--- src/rtl/expand_bits_pkg.sv ---
// Shared constants and helpers for the count-to-thermometer-mask expander.
package expand_bits_pkg;

    localparam int unsigned FILL_W  = 3;
    localparam int unsigned GROUP_W = 4;

    typedef logic [FILL_W-1:0] fill_t;

    // Ceiling log2, used to size the count input from the mask width.
    function automatic int unsigned clog2(input int unsigned value);
        int unsigned r;
        r = 0;
        while ((64'd1 << r) < 64'(value)) begin
            r = r + 1;
        end
        return r;
    endfunction

    // Fill code to 4-bit thermometer pattern; codes above 4 saturate.
    function automatic logic [GROUP_W-1:0] expand_4(input fill_t fill);
        logic [GROUP_W-1:0] pattern;
        case (fill)
            3'd0:    pattern = 4'b0000;
            3'd1:    pattern = 4'b0001;
            3'd2:    pattern = 4'b0011;
            3'd3:    pattern = 4'b0111;
            default: pattern = 4'b1111;
        endcase
        return pattern;
    endfunction

endpackage

--- src/rtl/expand_bits_group.sv ---
// Register-free fill computation for one 4-bit group: min(max(count - 4*group, 0), 4).
module expand_bits_group
    import expand_bits_pkg::*;
#(
    parameter int unsigned CntBits = 6,
    parameter int unsigned Group   = 0
) (
    input  logic [CntBits-1:0] count,
    output fill_t              fill_c
);

    localparam logic signed [CntBits:0] BASE = (CntBits+1)'(GROUP_W * Group);
    localparam logic signed [CntBits:0] FULL = (CntBits+1)'(GROUP_W);

    logic signed [CntBits:0] diff;

    // One extra sign bit keeps the subtraction from wrapping.
    assign diff = $signed({1'b0, count}) - BASE;

    always_comb begin
        fill_c = '0;
        if (diff[CntBits]) begin
            fill_c = '0;
        end else if (diff >= FULL) begin
            fill_c = FILL_W'(GROUP_W);
        end else begin
            fill_c = FILL_W'(diff);
        end
    end

endmodule

--- src/rtl/expand_bits.sv ---
// Two-stage count -> thermometer mask pipeline with enable-based stall.
// Optional macro EXPAND_BITS_OVF_CHECK_EN adds an `ovf` output flagging count > OutBits.
module expand_bits
    import expand_bits_pkg::*;
#(
    parameter  int unsigned OutBits = 32,
    localparam int unsigned CntBits = clog2(OutBits + 1)
) (
    input  logic               clk,
    input  logic               rst_n,
    input  logic               en,
    input  logic               in_valid,
    input  logic [CntBits-1:0] count,
`ifdef EXPAND_BITS_OVF_CHECK_EN
    output logic               ovf,
`endif
    output logic               out_valid,
    output logic [OutBits-1:0] mask
);

    localparam int unsigned GROUPS = OutBits / GROUP_W;

    logic [GROUPS-1:0][FILL_W-1:0] fill_c;
    logic [GROUPS-1:0][FILL_W-1:0] fill_q;
    logic [OutBits-1:0]            mask_c;
    logic                          valid_q;

    for (genvar g = 0; g < GROUPS; g++) begin : g_group
        expand_bits_group #(
            .CntBits (CntBits),
            .Group   (g)
        ) u_group (
            .count  (count),
            .fill_c (fill_c[g])
        );
    end

    // Stage-2 LUT expansion of the registered fill codes.
    always_comb begin
        mask_c = '0;
        for (int unsigned g = 0; g < GROUPS; g++) begin
            mask_c[g*GROUP_W +: GROUP_W] = expand_4(fill_q[g]);
        end
    end

    always_ff @(posedge clk or negedge rst_n) begin
        if (!rst_n) begin
            valid_q   <= 1'b0;
            fill_q    <= '0;
            out_valid <= 1'b0;
            mask      <= '0;
        end else if (en) begin
            valid_q   <= in_valid;
            fill_q    <= fill_c;
            out_valid <= valid_q;
            mask      <= mask_c;
        end
    end

`ifdef EXPAND_BITS_OVF_CHECK_EN
    logic ovf_q;

    // Overflow flag travels with the fill codes so it stays aligned with mask.
    always_ff @(posedge clk or negedge rst_n) begin
        if (!rst_n) begin
            ovf_q <= 1'b0;
            ovf   <= 1'b0;
        end else if (en) begin
            ovf_q <= (count > CntBits'(OutBits));
            ovf   <= ovf_q;
        end
    end
`endif

endmodule

--- config.mk ---
export PLATFORM = asap7
export DESIGN_NAME = expand_bits
export DESIGN_NICKNAME = d
export VERILOG_FILES = /design/src/rtl/expand_bits_pkg.sv /design/src/rtl/expand_bits_group.sv /design/src/rtl/expand_bits.sv
export SDC_FILE = /design/constraint.sdc
export NUM_CORES = 1
export LEC_CHECK = 0
export BUFFER_PORTS_ARGS = -buffer_cell BUFx2_ASAP7_75t_R
export CAP_MARGIN = 20
export CORE_UTILIZATION = 46
export CORNER = WC
export CTS_CLUSTER_SIZE = 12
export DETAILED_ROUTE_END_ITERATION = 12
export GPL_TIMING_DRIVEN = 0
export MAX_ROUTING_LAYER = M5
export PLACE_DENSITY = 0.75
export SYNTH_ARGS = -nofsm -noshare
export SYNTH_HDL_FRONTEND = slang
export SYNTH_SLANG_ARGS = --single-unit
--- constraint.sdc ---
# times in ps, capacitances in fF
create_clock -name clk -period 218 [get_ports clk]
set_input_delay 0 -clock clk [delete_from_list [all_inputs] [get_ports clk]]
set_output_delay 0 -clock clk [all_outputs]
set_load 5 [all_outputs]
# --- Yosys cells after proc, flatten, opt, wreduce, memory -nomap -nowiden ---
# Cells that the tools add are included.
# W data, S select, Z words.
totals:
  regBits: 58
  input_bits: 10
  out_inout_bits: 33
  wordCells: 81
classes:
  n_addsub: 7
  n_lt_le_gt_ge: 8
  n_eq_ne: 24
  muxes: 23
  reduce_logical: 8
ops:
  columns: ["operator", "n"]
  rows:
  - ["$pmux W4 S4", 8]
  - ["$ge A7 B4 Y1 const B", 7]
  - ["$eq A3 B2 Y1 const B", 16]
  - ["$mux W3", 15]
  - ["$sub A6 B5 Y7 const B", 4]
  - ["$eq A3 B1 Y1 const B", 8]
  - ["$logic_not A3 Y1", 8]
  - ["$sub A6 B4 Y7 const B", 2]
  - ["$sub A6 B3 Y7 const B", 1]
  - ["$ge A6 B3 Y1 const B", 1]

# --- Logic depth before layout (Yosys ltp) ---
# Gate-level depths: netlist of run 1.
depth:
  word_depth: 4
  ltp_mapped: 4

# --- Modules after synthesis ---
# A second synthesis of run 1 with hierarchy kept.
unflattened:
  hier_cells: 262
  area_unflattened_um2: 41.086
by_module_without_submodules:
  columns: ["mod", "instances", "cells_each", "area_each_um2", "seq_area_each_um2"]
  rows:
  - ["expand_bits", 1, 221, 36.785, 21.987]
  - ["expand_bits_group at g_group[2].u_group ...", 2, 6, 0.583, 0.000]
  - ["expand_bits_group at g_group[7].u_group", 1, 4, 0.714, 0.000]
  - ["expand_bits_group at g_group[0].u_group", 1, 6, 0.627, 0.000]
  - ["expand_bits_group at g_group[6].u_group", 1, 5, 0.496, 0.000]
  - ["expand_bits_group at g_group[1].u_group", 1, 5, 0.452, 0.000]
  - ["expand_bits_group at g_group[3].u_group", 1, 4, 0.423, 0.000]
  - ["expand_bits_group at g_group[5].u_group", 1, 5, 0.423, 0.000]

# --- Worst setup path before layout of run 1 ---
# OpenSTA, ideal clock, no wires.
synth_path:
  kind: "register to register"
  start: "register fill_q[8] (netlist bit)"
  end: "register mask[10]"
  setup_ps: 37.8
  arrival_ps: 200.0
  required_time_ps: 180.2
  setup_slack_ps: -19.8
  path_stages_with_launch: 3
  n_path_buf: 0
  synth_period_minus_slack_ps: 237.8
  cell_sequence: "DFFASRHQNx1 OA211x2 AOI21x1"
synth_via:
  elab_chain_cells: 2
synth_rtl:
  columns: ["item", "line_no", "rtl"]
  rows:
  - ["start: declaration", "expand_bits.sv:24", "logic [GROUPS-1:0][FILL_W-1:0] fill_q;"]
  - ["start signal: assignment", "expand_bits.sv:54", "fill_q <= fill_c;"]
  - ["$eq A3 B2 Y1 (tied with other cells)", "expand_bits_pkg.sv:22", "case (fill)"]
  - ["$pmux W4 S4 *", "expand_bits_pkg.sv:22", null]
  - ["end signal: assignment", "expand_bits.sv:56", "mask <= mask_c;"]
  - ["end: declaration", "expand_bits.sv:18", "output logic [OutBits-1:0] mask"]
# Every way passes the cells marked *; elsewhere a longest branch is shown, timed or not.
# A chain may end at the register's enable or synchronous reset.

# --- Final worst setup path of run 1 ---
layout_path:
  start: "register mask[0]"
  end: "output port mask[0]"
# No word-level cell between the ends.

==> qor.yml, run 1 <==
clock_network:
  clk_path_buf_depth: 2
  clk_latency_ps: 92
  path_clk_slew_ps: 41
  cts_sinks: 58
  cts_tree: "built"
  cts_buffers: 9
  root_buffer: "BUFx2"
  cts_htree_levels: 3
yosys:
  syn_inst: 229
  yosysWarnings: 1
  synth.most_common_cell: "DFFASRHQNx1"
  synth.top_cell.area_share_pct: 58.9
  synth_seq_area_share_pct: 58.9
  syn_avg_cell_area_um2: 0.163
  async_reset_ff_share_pct: 100
  synth.largest_area_cell: "DFFASRHQNx1"
  synth-main-ff-cell: "DFFASRHQNx1"
  synth_area_leaders: "DFFASRHQNx1, AOI21x1, OAI22x1, INVx1, OA21x2"
  syn_area_um2: 37.4
  synth_cell_types: 21
  synth.ff_latch_count: 58
  synth_common_cells: "DFFASRHQNx1, INVx1, AOI21x1, NAND2x1, OA21x2"
grt:
  overflow: 0
  grt_use_total_pct: 10.9
  grt_pass1_vias: 2806
  grt_pass1_wl_um: 1300
  grt_max_degree: 26
min_path:
  hold_depth: 5
  hp-class: "input port to flip-flop"
  hold_end: "fill_q[19]"
  worstHoldStart: "count[1]"
layout:
  seqCellArea_um2: 22.0
  drive_gt1_share_pct: 44.7
  syn2layout_area_growth_pct: 47.7
  num-nets-final: 450
  fillerInstances: 374
  fin_cells: 511
  num_antenna_cells: 0
  multi_input_area_um2: 12.3
power_and_ir_drop:
  p_int_uw: 393
  pwr-share-comb_pct: 26.9
  swShare_pct: 30.8
  p_total_uw: 569
  clkPwrFrac_pct: 32.9
  switching_power_uw: 175
  power_density_nw_per_um2: 10300
  leakagePower_uw: 0.575
  pwr-share-seq_pct: 40.2
  vdd_drop_max_v: 0.00294
sta:
  fin_ws_ps: -40.9
  worstMarginPinSlew_ps: 122
  timing.final.crit_share_pct: 119
  drv_slew: 0
  fmax_mhz: 3860
  maxSlewHeadroom_pct: 61.8
  finalHoldViolations: 0
  finalWorstPathRequiredPeriod_ps: 259
  skew_ps: 8.09
  setup_violations: 64
  rsz0062_at_grt: "true"
routing:
  wirelength_m2_um: 278
  route.m4.wl_um: 77
  routed_wl_um: 789
  viasPerCell: 5.76
  firstDrtPassIters: 4
  first_iter_violations: 42
  ant_nets: 0
  vias: 2941
  wl_m3_um: 405
  drc: 0
  wl_per_cell_um: 1.54
setup_path:
  endpoint_kind: "output port"
  critical_path_required_ps: 218
  cp.arrival_ps: 259
  r2r-end: "mask[22]"
  rr_worst_depth: 2
  path_class: "flip-flop to output port"
  r2r_start: "fill_q[17]"
  rrSetupSlack_ps: -20
  cp_max_fo: 2
  start_kind: "flip-flop"
placed_design:
  dp_cells: 396
  portBuffers: 42
  dp_hpwl_um: 514
  gp_congestion: 0.536
  place_ws_ps: -30.0
floorplan:
  die_w_um: 11.0
  initial_core_util_pct: 46.8
  die_area_um2: 121
  core_um2: 79.9
  pin_count: 43
  die_h_um: 11.0
  num_rows: 33
status:
  violations: "negative setup slack"
  status: "complete, but fails checks"
job:
  cap_violations: 0
[flip-flops by register name, summed over array words and instances (netlist names)]
signal / flops
mask: 32
fill_q: 24
out_valid: 1
valid_q: 1
[cells by family (layout without fill, tap and decap cells)]
kind of cell | after synthesis | count (layout) | synth area share (%)
compound gates | 68 | 68 | 21.4
simple gates | 47 | 47 | 11.6
flops | 58 | 58 | 58.9
other cells | 1 | 58 | 0.117
buf+inv | 55 | 214 | 8.00
[cells in the final DEF, fill, tap and decap left out]
cell type	synthesis	final
INVx2	1	1
OR5x1	1	1
INVx1	43	43
AND4x1	10	10
AND3x1	11	11
BUFx3	2	53
BUFx10	0	2
AOI21x1	27	27
BUFx12f	0	1
AND2x2	1	1
NAND2x1	16	16
DFFASRHQNx1	58	58
BUFx8	0	3
OA21x2	15	15
AO21x1	4	4
BUFx6f	3	5
NOR2x1	2	2
OR3x2	3	3
OA211x2	8	8
BUFx2	6	105
OR3x1	2	2
TIEHIx1	1	58
OAI22x1	14	14
BUFx12	0	1
OR2x2	1	1
[worst max path at each step]
stage,startpoint,end,slack (ps),cells after the start
final,mask[0],mask[0],-41,2
after global routing,mask[4],mask[4],-50,2
after CTS,mask[0],mask[0],-38,2
after detailed placement,fill_q[11],mask[14],-30,2
after global placement,fill_q[14],mask[18],-29,2
after floorplan,fill_q[8],mask[10],-17,2
[worst max-delay path, cell delays in order, from the launching register on]
cell and delay, ps:
DFFASRHQNx1 108, INVx1 22, BUFx3 38
[power by group through the flow]
stage	sequential (µW)	clock [µW]	combinational, µW
after floorplan	237	0	76.5
after global placement	240	0	105
after detailed placement	240	0	108
after CTS	229	189	146
after global routing	230	197	160
final	229	187	153
[routing by layer]
layer	share of wire, %	GRT usage, %
M6	0	-
M4	9.8	1.98
M2	35	18.1
M5	3.5	3.57
M3	51	17.2
M7	0	-
[what timing repair did]
item / CTS / global route
pin swaps: 8 / 6
hold buffers: 29 / 2
setup buffers: 56 / 12
setup endpoints to repair: 46 / 70
hold endpoints to repair: 88 / 4
gates resized for setup: 38 / 6
[layout make-up]
class | instances | area share (%)
Tap cell | 66 | 3.49
Inverter | 44 | 3.51
Tie cell | 58 | 4.60
Timing Repair Buffer | 143 | 21.1
Multi-Input combinational cell | 115 | 22.4
Clock buffer | 16 | 3.14
Buffer | 11 | 1.90
Sequential cell | 58 | 39.9
[through the flow]
stage	instance area (µm²)	utilization, %	TNS (ps)	hold slack [ps]
after floorplan	39.8	-	-117	-28.2
after global placement	44.8	56.1	-266	36.8
after detailed placement	45.3	56.8	-313	9.90
after CTS	54.0	67.6	-1300	0.0616
after global routing	55.2	69.1	-1908	0.896
final	55.2	69.1	-1287	5.39
No activity file was read; power rests on OpenSTA's default activity.
==> run 2, diff against run 1 <==
Settings changed: PLACE_DENSITY 0.75 to default, PLACE_DENSITY_LB_ADDON from default to 0.25.
==> run 2 against run 1 <==
The flow still finishes with violations (negative setup slack). Power is 3.5% lower. First-iteration DRC count is 14% higher. Count of clock-buffer cells in the layout is 1 lower. Clock skew is 0.73 ps lower. Wire length is 3.2% lower. Maximum frequency is 1.0% higher. Flip-flop and latch count stayed put. Critical path depth stayed put. Critical endpoint unchanged. Combinational power hardly changed.
==> qor.yml, run 2 (synthesized netlist as in run 1, its figures left out) <==
grt:
  busiest_layer: "M2"
  use_m3_pct: 16.0  # -1.1 points
  grt_use_total_pct: 10.5  # -0.39 points
  use_m2_pct: 18.5  # +0.38 points
  overflow: 0  # unchanged
  grt_util_m4_pct: 1.98  # unchanged
  grt_pass1_wl_um: 1250  # -4.2%
  grt_max_degree: 22  # -15%
  grt_pass1_vias: 2621  # -6.6%
power_and_ir_drop:
  switching_power_uw: 177  # +0.89%
  clkPwrFrac_pct: 30.5  # -2.4 points
  p_int_uw: 372  # -5.5%
  pwr-share-seq_pct: 41.7  # +1.5 points
  leakagePower_uw: 0.565  # -1.8%
  vdd_drop_max_v: 0.00251  # -14%
  p_total_uw: 549  # -3.5%
  power_density_nw_per_um2: 10100  # -2.5%
  pwr-share-comb_pct: 27.8  # +0.9 points
  swShare_pct: 32.2  # +1.4 points
floorplan:
  num_rows: 33  # unchanged
  die_area_um2: 121  # unchanged
  pin_count: 43  # unchanged
  core_um2: 79.9  # unchanged
  initial_core_util_pct: 46.8  # unchanged
  die_w_um: 11.0  # unchanged
  die_h_um: 11.0  # unchanged
sta:
  skew_ps: 7.35  # -0.734 ps
  rsz0062_at_grt: "true"
  maxSlewHeadroom_pct: 55.3  # -6.5 points
  timing.final.crit_share_pct: 118  # -1.2 points
  finalHoldViolations: 0  # unchanged
  fin_ws_ps: -38.2  # +2.63 ps
  fmax_mhz: 3900  # +1.0%
  drv_slew: 0  # unchanged
  worstMarginPinSlew_ps: 143  # +20.9 ps
  hold-worst-slack_ps: 2.92  # -2.47 ps
  setup_violations: 67  # +4.7%
  finalWorstPathRequiredPeriod_ps: 256  # -2.63 ps
min_path:
  hp-class: "input port to flip-flop"
placed_design:
  gp_congestion: 0.552  # +2.9%
  portBuffers: 42  # unchanged
  dp_hpwl_um: 500  # -2.6%
layout:
  drive_gt1_share_pct: 44.8  # +0.054 points
  num-nets-final: 445  # -1.1%
  fillerInstances: 425  # +14%
  largest-register: "mask"
  layout_commonest_cell: "BUFx2"
  final_cell_mix: "BUFx2, DFFASRHQNx1, TIEHIx1, BUFx3, INVx1"
  num_antenna_cells: 0  # unchanged
  syn2layout_area_growth_pct: 46.2
  largestRegisters: "mask: 32 flops, fill_q: 24 flops"
  largest_reg_flops: 32  # unchanged
routing:
  first_iter_violations: 48  # +14%
  drc: 0  # unchanged
  viasPerCell: 5.66  # -1.7%
  ant_nets: 0  # unchanged
  wl_per_cell_um: 1.51  # -2.2%
  vias: 2863  # -2.7%
  route.m4.wl_um: 69  # -10%
  wl_m3_um: 381  # -5.9%
  routed_wl_um: 764  # -3.2%
  firstDrtPassIters: 4  # unchanged
  wirelength_m2_um: 291  # +4.7%
setup_path:
  endpoint_kind: "output port"
  slowest_delay_ps: 105  # -3 ps
  crit_path_cell_trace: "INVx1 > BUFx3"
  start_kind: "flip-flop"
  cp.arrival_ps: 256  # -3 ps
  path_class: "flip-flop to output port"
  slowest_stage: "DFFASRHQNx1"
  critical_path_required_ps: 218  # about the same
  cp_max_fo: 2  # unchanged
clock_network:
  cts_sinks: 58  # unchanged
  clk_path_buf_depth: 2  # unchanged
  path_clk_slew_ps: 45  # +4 ps
  clk_latency_ps: 91  # about the same
  root_buffer: "BUFx2"
  cts_htree_levels: 3  # unchanged
  cts_buffers: 9  # unchanged
  cts_tree: "built"
job:
  cap_violations: 0  # unchanged
status:
  violations: "negative setup slack"
  status: "complete, but fails checks"
==> run 2: changes by cell type in the layout (fill, tap and decap cells not counted), sizes merged <==
cell and change:
INV +1, BUF -6
==> run 2: power by group through the flow <==
stage	logic [µW]	registers, µW	clock network [µW]
after global placement	105	240	0
final	153	229	167
after CTS	145	229	168
after detailed placement	108	240	0
after floorplan	76.5	237	0
after global routing	160	230	178
==> run 2: final cells by class <==
cell class	instances	area (µm²)	area share (%)
plain buffers	11	1.05	1.92
clock buffers	15	1.43	2.62
clock inverters	1	0.0729	0.134
inverters	44	1.98	3.63
multi-input cells	115	12.3	22.6
flip-flops and latches	58	22.0	40.3
well taps	66	1.92	3.52
tie cells	58	2.54	4.65
repair buffers	138	11.3	20.7
==> run 2: final timing paths <==
| kind | slack (ps) | end | cells after the start | start |
|---|---|---|---|---|
| setup / recovery | -38 | mask[0] | 2 | mask[0] |
| hold / removal | 3 | fill_q[17] | 4 | count[4] |
| setup reg to reg | -19 | mask[19] | 3 | fill_q[14] |
| hold reg to reg | 86 | fill_q[12] | 1 | fill_q[12] |
| max in group asynchronous | 51 | mask[18] | 7 | rst_n |
| min in group asynchronous | 8 | mask[5] | 5 | rst_n |
==> run 2: worst max-delay path, delay by kind of cell, from the launching register on <==
kind | cells | cell delay (ps)
buffers and inverters | 2 | 59
DFF | 1 | 105
==> run 2: routing by layer <==
metal | vias up | part of all wire, %
M1 | 1117 | -
M2 | 1537 | 38
M3 | 186 | 50
M4 | 23 | 9.0
M5 | 0 | 2.7
M6 | 0 | 0
M7 | - | 0
==> run 2: what timing repair did <==
item | CTS | global route
hold buffers | 27 | 1
endpoints found under the hold margin | 69 | 2
pin swaps | 9 | 3
setup buffers | 49 | 17
gates resized for setup | 40 | 10
setup endpoints to repair | 47 | 68
==> run 2: metrics by stage <==
step / setup slack [ps] / cell area (µm²) / cells / setup TNS, ps / util [%]
floorplan: -16.7 / 39.8 / 286 / -117 / -
global placement: -29.1 / 44.8 / 394 / -275 / 56.1
finish: -38.2 / 54.6 / 506 / -1304 / 68.4
detailed placement: -29.3 / 45.3 / 396 / -317 / 56.8
CTS: -40.0 / 53.1 / 488 / -1251 / 66.4
global route: -52.6 / 54.6 / 506 / -1922 / 68.4
==> run 3, diff against run 2 <==
Settings changed: REMOVE_ABC_BUFFERS from default to 1.
==> run 3 against run 2 <==
The run still ends with negative setup slack unresolved. Critical path type unchanged. Critical path depth unchanged. Global-route usage is 0.83 points lower. Maximum frequency rose by 0.60%. Largest cell class unchanged.
==> qor.yml, run 3 (synthesized netlist as in run 1, its figures left out) <==
layout:
  num_antenna_cells: 0  # unchanged
  num-nets-final: 447  # +0.45%
  fillerInstances: 429  # +0.94%
  final_cell_mix: "BUFx2, DFFASRHQNx1, TIEHIx1, BUFx3, INVx1"
  stdcell_area_um2: 55.5  # +1.6%
  largest_reg_flops: 32  # unchanged
  layout_commonest_cell: "BUFx2"
  largest-register: "mask"
  drive_gt1_share_pct: 44.2  # -0.56 points
  post-route-util_pct: 69.4  # +1.1 points
  largestRegisters: "mask: 32 flops, fill_q: 24 flops"
  syn2layout_area_growth_pct: 48.5
status:
  status: "complete, but fails checks"
  violations: "negative setup slack"
placed_design:
  portBuffers: 42  # unchanged
  placed_area_um2: 45.2  # -0.26%
  gp_congestion: 0.515  # -6.7%
  dp_hpwl_um: 447  # -11%
job:
  cap_violations: 0  # unchanged
floorplan:
  core_um2: 79.9  # unchanged
  die_area_um2: 121  # unchanged
  initial_core_util_pct: 46.8  # unchanged
  die_h_um: 11.0  # unchanged
  num_rows: 33  # unchanged
  die_w_um: 11.0  # unchanged
  pin_count: 43  # unchanged
grt:
  grt_pass1_wl_um: 1180  # -5.6%
  overflow: 0  # unchanged
  grt_pass1_vias: 2603  # -0.69%
  grt_use_total_pct: 9.66  # -0.83 points
  grt_max_degree: 27  # +23%
min_path:
  hp-class: "input port to async pin"
clock_network:
  root_buffer: "BUFx2"
  cts_tree: "built"
  path_clk_slew_ps: 47  # +2 ps
  clk_path_buf_depth: 2  # unchanged
  cts_buffers: 9  # unchanged
  cts_sinks: 58  # unchanged
  cts_htree_levels: 3  # unchanged
  clk_latency_ps: 92  # about the same
routing:
  first_iter_violations: 37  # -23%
  wirelength_m2_um: 276  # -5.2%
  wl_per_cell_um: 1.37  # -9.2%
  routed_wl_um: 695  # -9.0%
  firstDrtPassIters: 3  # -1
  route.m4.wl_um: 50  # -28%
  drc: 0  # unchanged
  viasPerCell: 5.57  # -1.5%
  wl_m3_um: 339  # -11%
  ant_nets: 0  # unchanged
  vias: 2825  # -1.3%
setup_path:
  path_class: "flip-flop to output port"
  start_kind: "flip-flop"
  endpoint_kind: "output port"
  critical_path_required_ps: 218  # about the same
  cp_max_fo: 2  # unchanged
  cp.arrival_ps: 255  # -2 ps
power_and_ir_drop:
  vdd_drop_max_v: 0.00316  # +26%
  power_density_nw_per_um2: 10300  # +2.3%
  p_total_uw: 571  # +3.9%
  leakagePower_uw: 0.586  # +3.8%
sta:
  finalWorstPathRequiredPeriod_ps: 255  # -1.53 ps
  fmax_mhz: 3930  # +0.60%
  worstMarginPinSlew_ps: 130  # -13.5 ps
  skew_ps: 8.95  # +1.60 ps
  drv_slew: 0  # unchanged
  fin_ws_ps: -36.7  # +1.53 ps
  rsz0062_at_grt: "true"
  setup_violations: 57  # -15%
  timing.final.crit_share_pct: 117  # -0.70 points
  maxSlewHeadroom_pct: 59.5  # +4.2 points
  finalHoldViolations: 0  # unchanged
[run 3: per-layer routing]
metal / global-route usage (%) / share of wire [%]
M2: 17.2 / 40
M3: 14.1 / 49
M4: 1.82 / 7.2
M5: 3.50 / 4.2
M6: - / 0
M7: - / 0
[run 3: worst paths after layout]
path	cells past startpoint	endpoint	slack, ps	start
worst max-delay path	2	mask[25]	-37	mask[25]
worst min-delay path	5	out_valid	4	rst_n
worst max register to register	3	mask[19]	-17	fill_q[14]
worst min register to register	1	fill_q[18]	87	fill_q[18]
max in group asynchronous	6	mask[2]	89	rst_n
min in group clk	5	fill_q[9]	7	count[2]
[run 3: repair_timing]
| action | in CTS | in global routing |
|---|---|---|
| hold buffers | 33 | 1 |
| endpoints found under the setup margin | 57 | 70 |
| gates resized for setup | 39 | 10 |
| pin swaps | 10 | 6 |
| endpoints found under the hold margin | 103 | 1 |
| setup buffers | 56 | 16 |
[run 3: metrics by stage]
stage / TNS [ps] / std cells / hold slack [ps] / setup slack [ps]
2_1_floorplan: -323 / 275 / -28.2 / -24.8
3_3_place_gp: -17194 / 383 / 35.7 / -407
3_5_place_dp: -2176 / 388 / 13.2 / -105
4_1_cts: -1189 / 492 / 1.59 / -43.5
5_1_grt: -1819 / 507 / 1.72 / -49.8
6_report: -1124 / 507 / 4.02 / -36.7
[run 3: final cells by class]
class	count	area, µm²	share of cell area [%]
Sequential cell	58	22.0	39.6
Timing Repair Buffer	151	13.0	23.4
Multi-Input combinational cell	115	12.3	22.2
Tie cell	58	2.54	4.57
Inverter	44	1.98	3.58
Tap cell	66	1.92	3.47
Clock buffer	15	1.69	3.05
[run 3: worst max-delay path, cell delays in order, from the launching register on]
cell and delay [ps]:
DFFASRHQNx1 105, INVx1 20, BUFx3 37
[run 3: report_power, final]
group | internal, µW | switching (µW)
Clock | 105 | 83.3
Sequential | 218 | 10.1
Combinational | 72.4 | 81.5
Total | 395 | 175
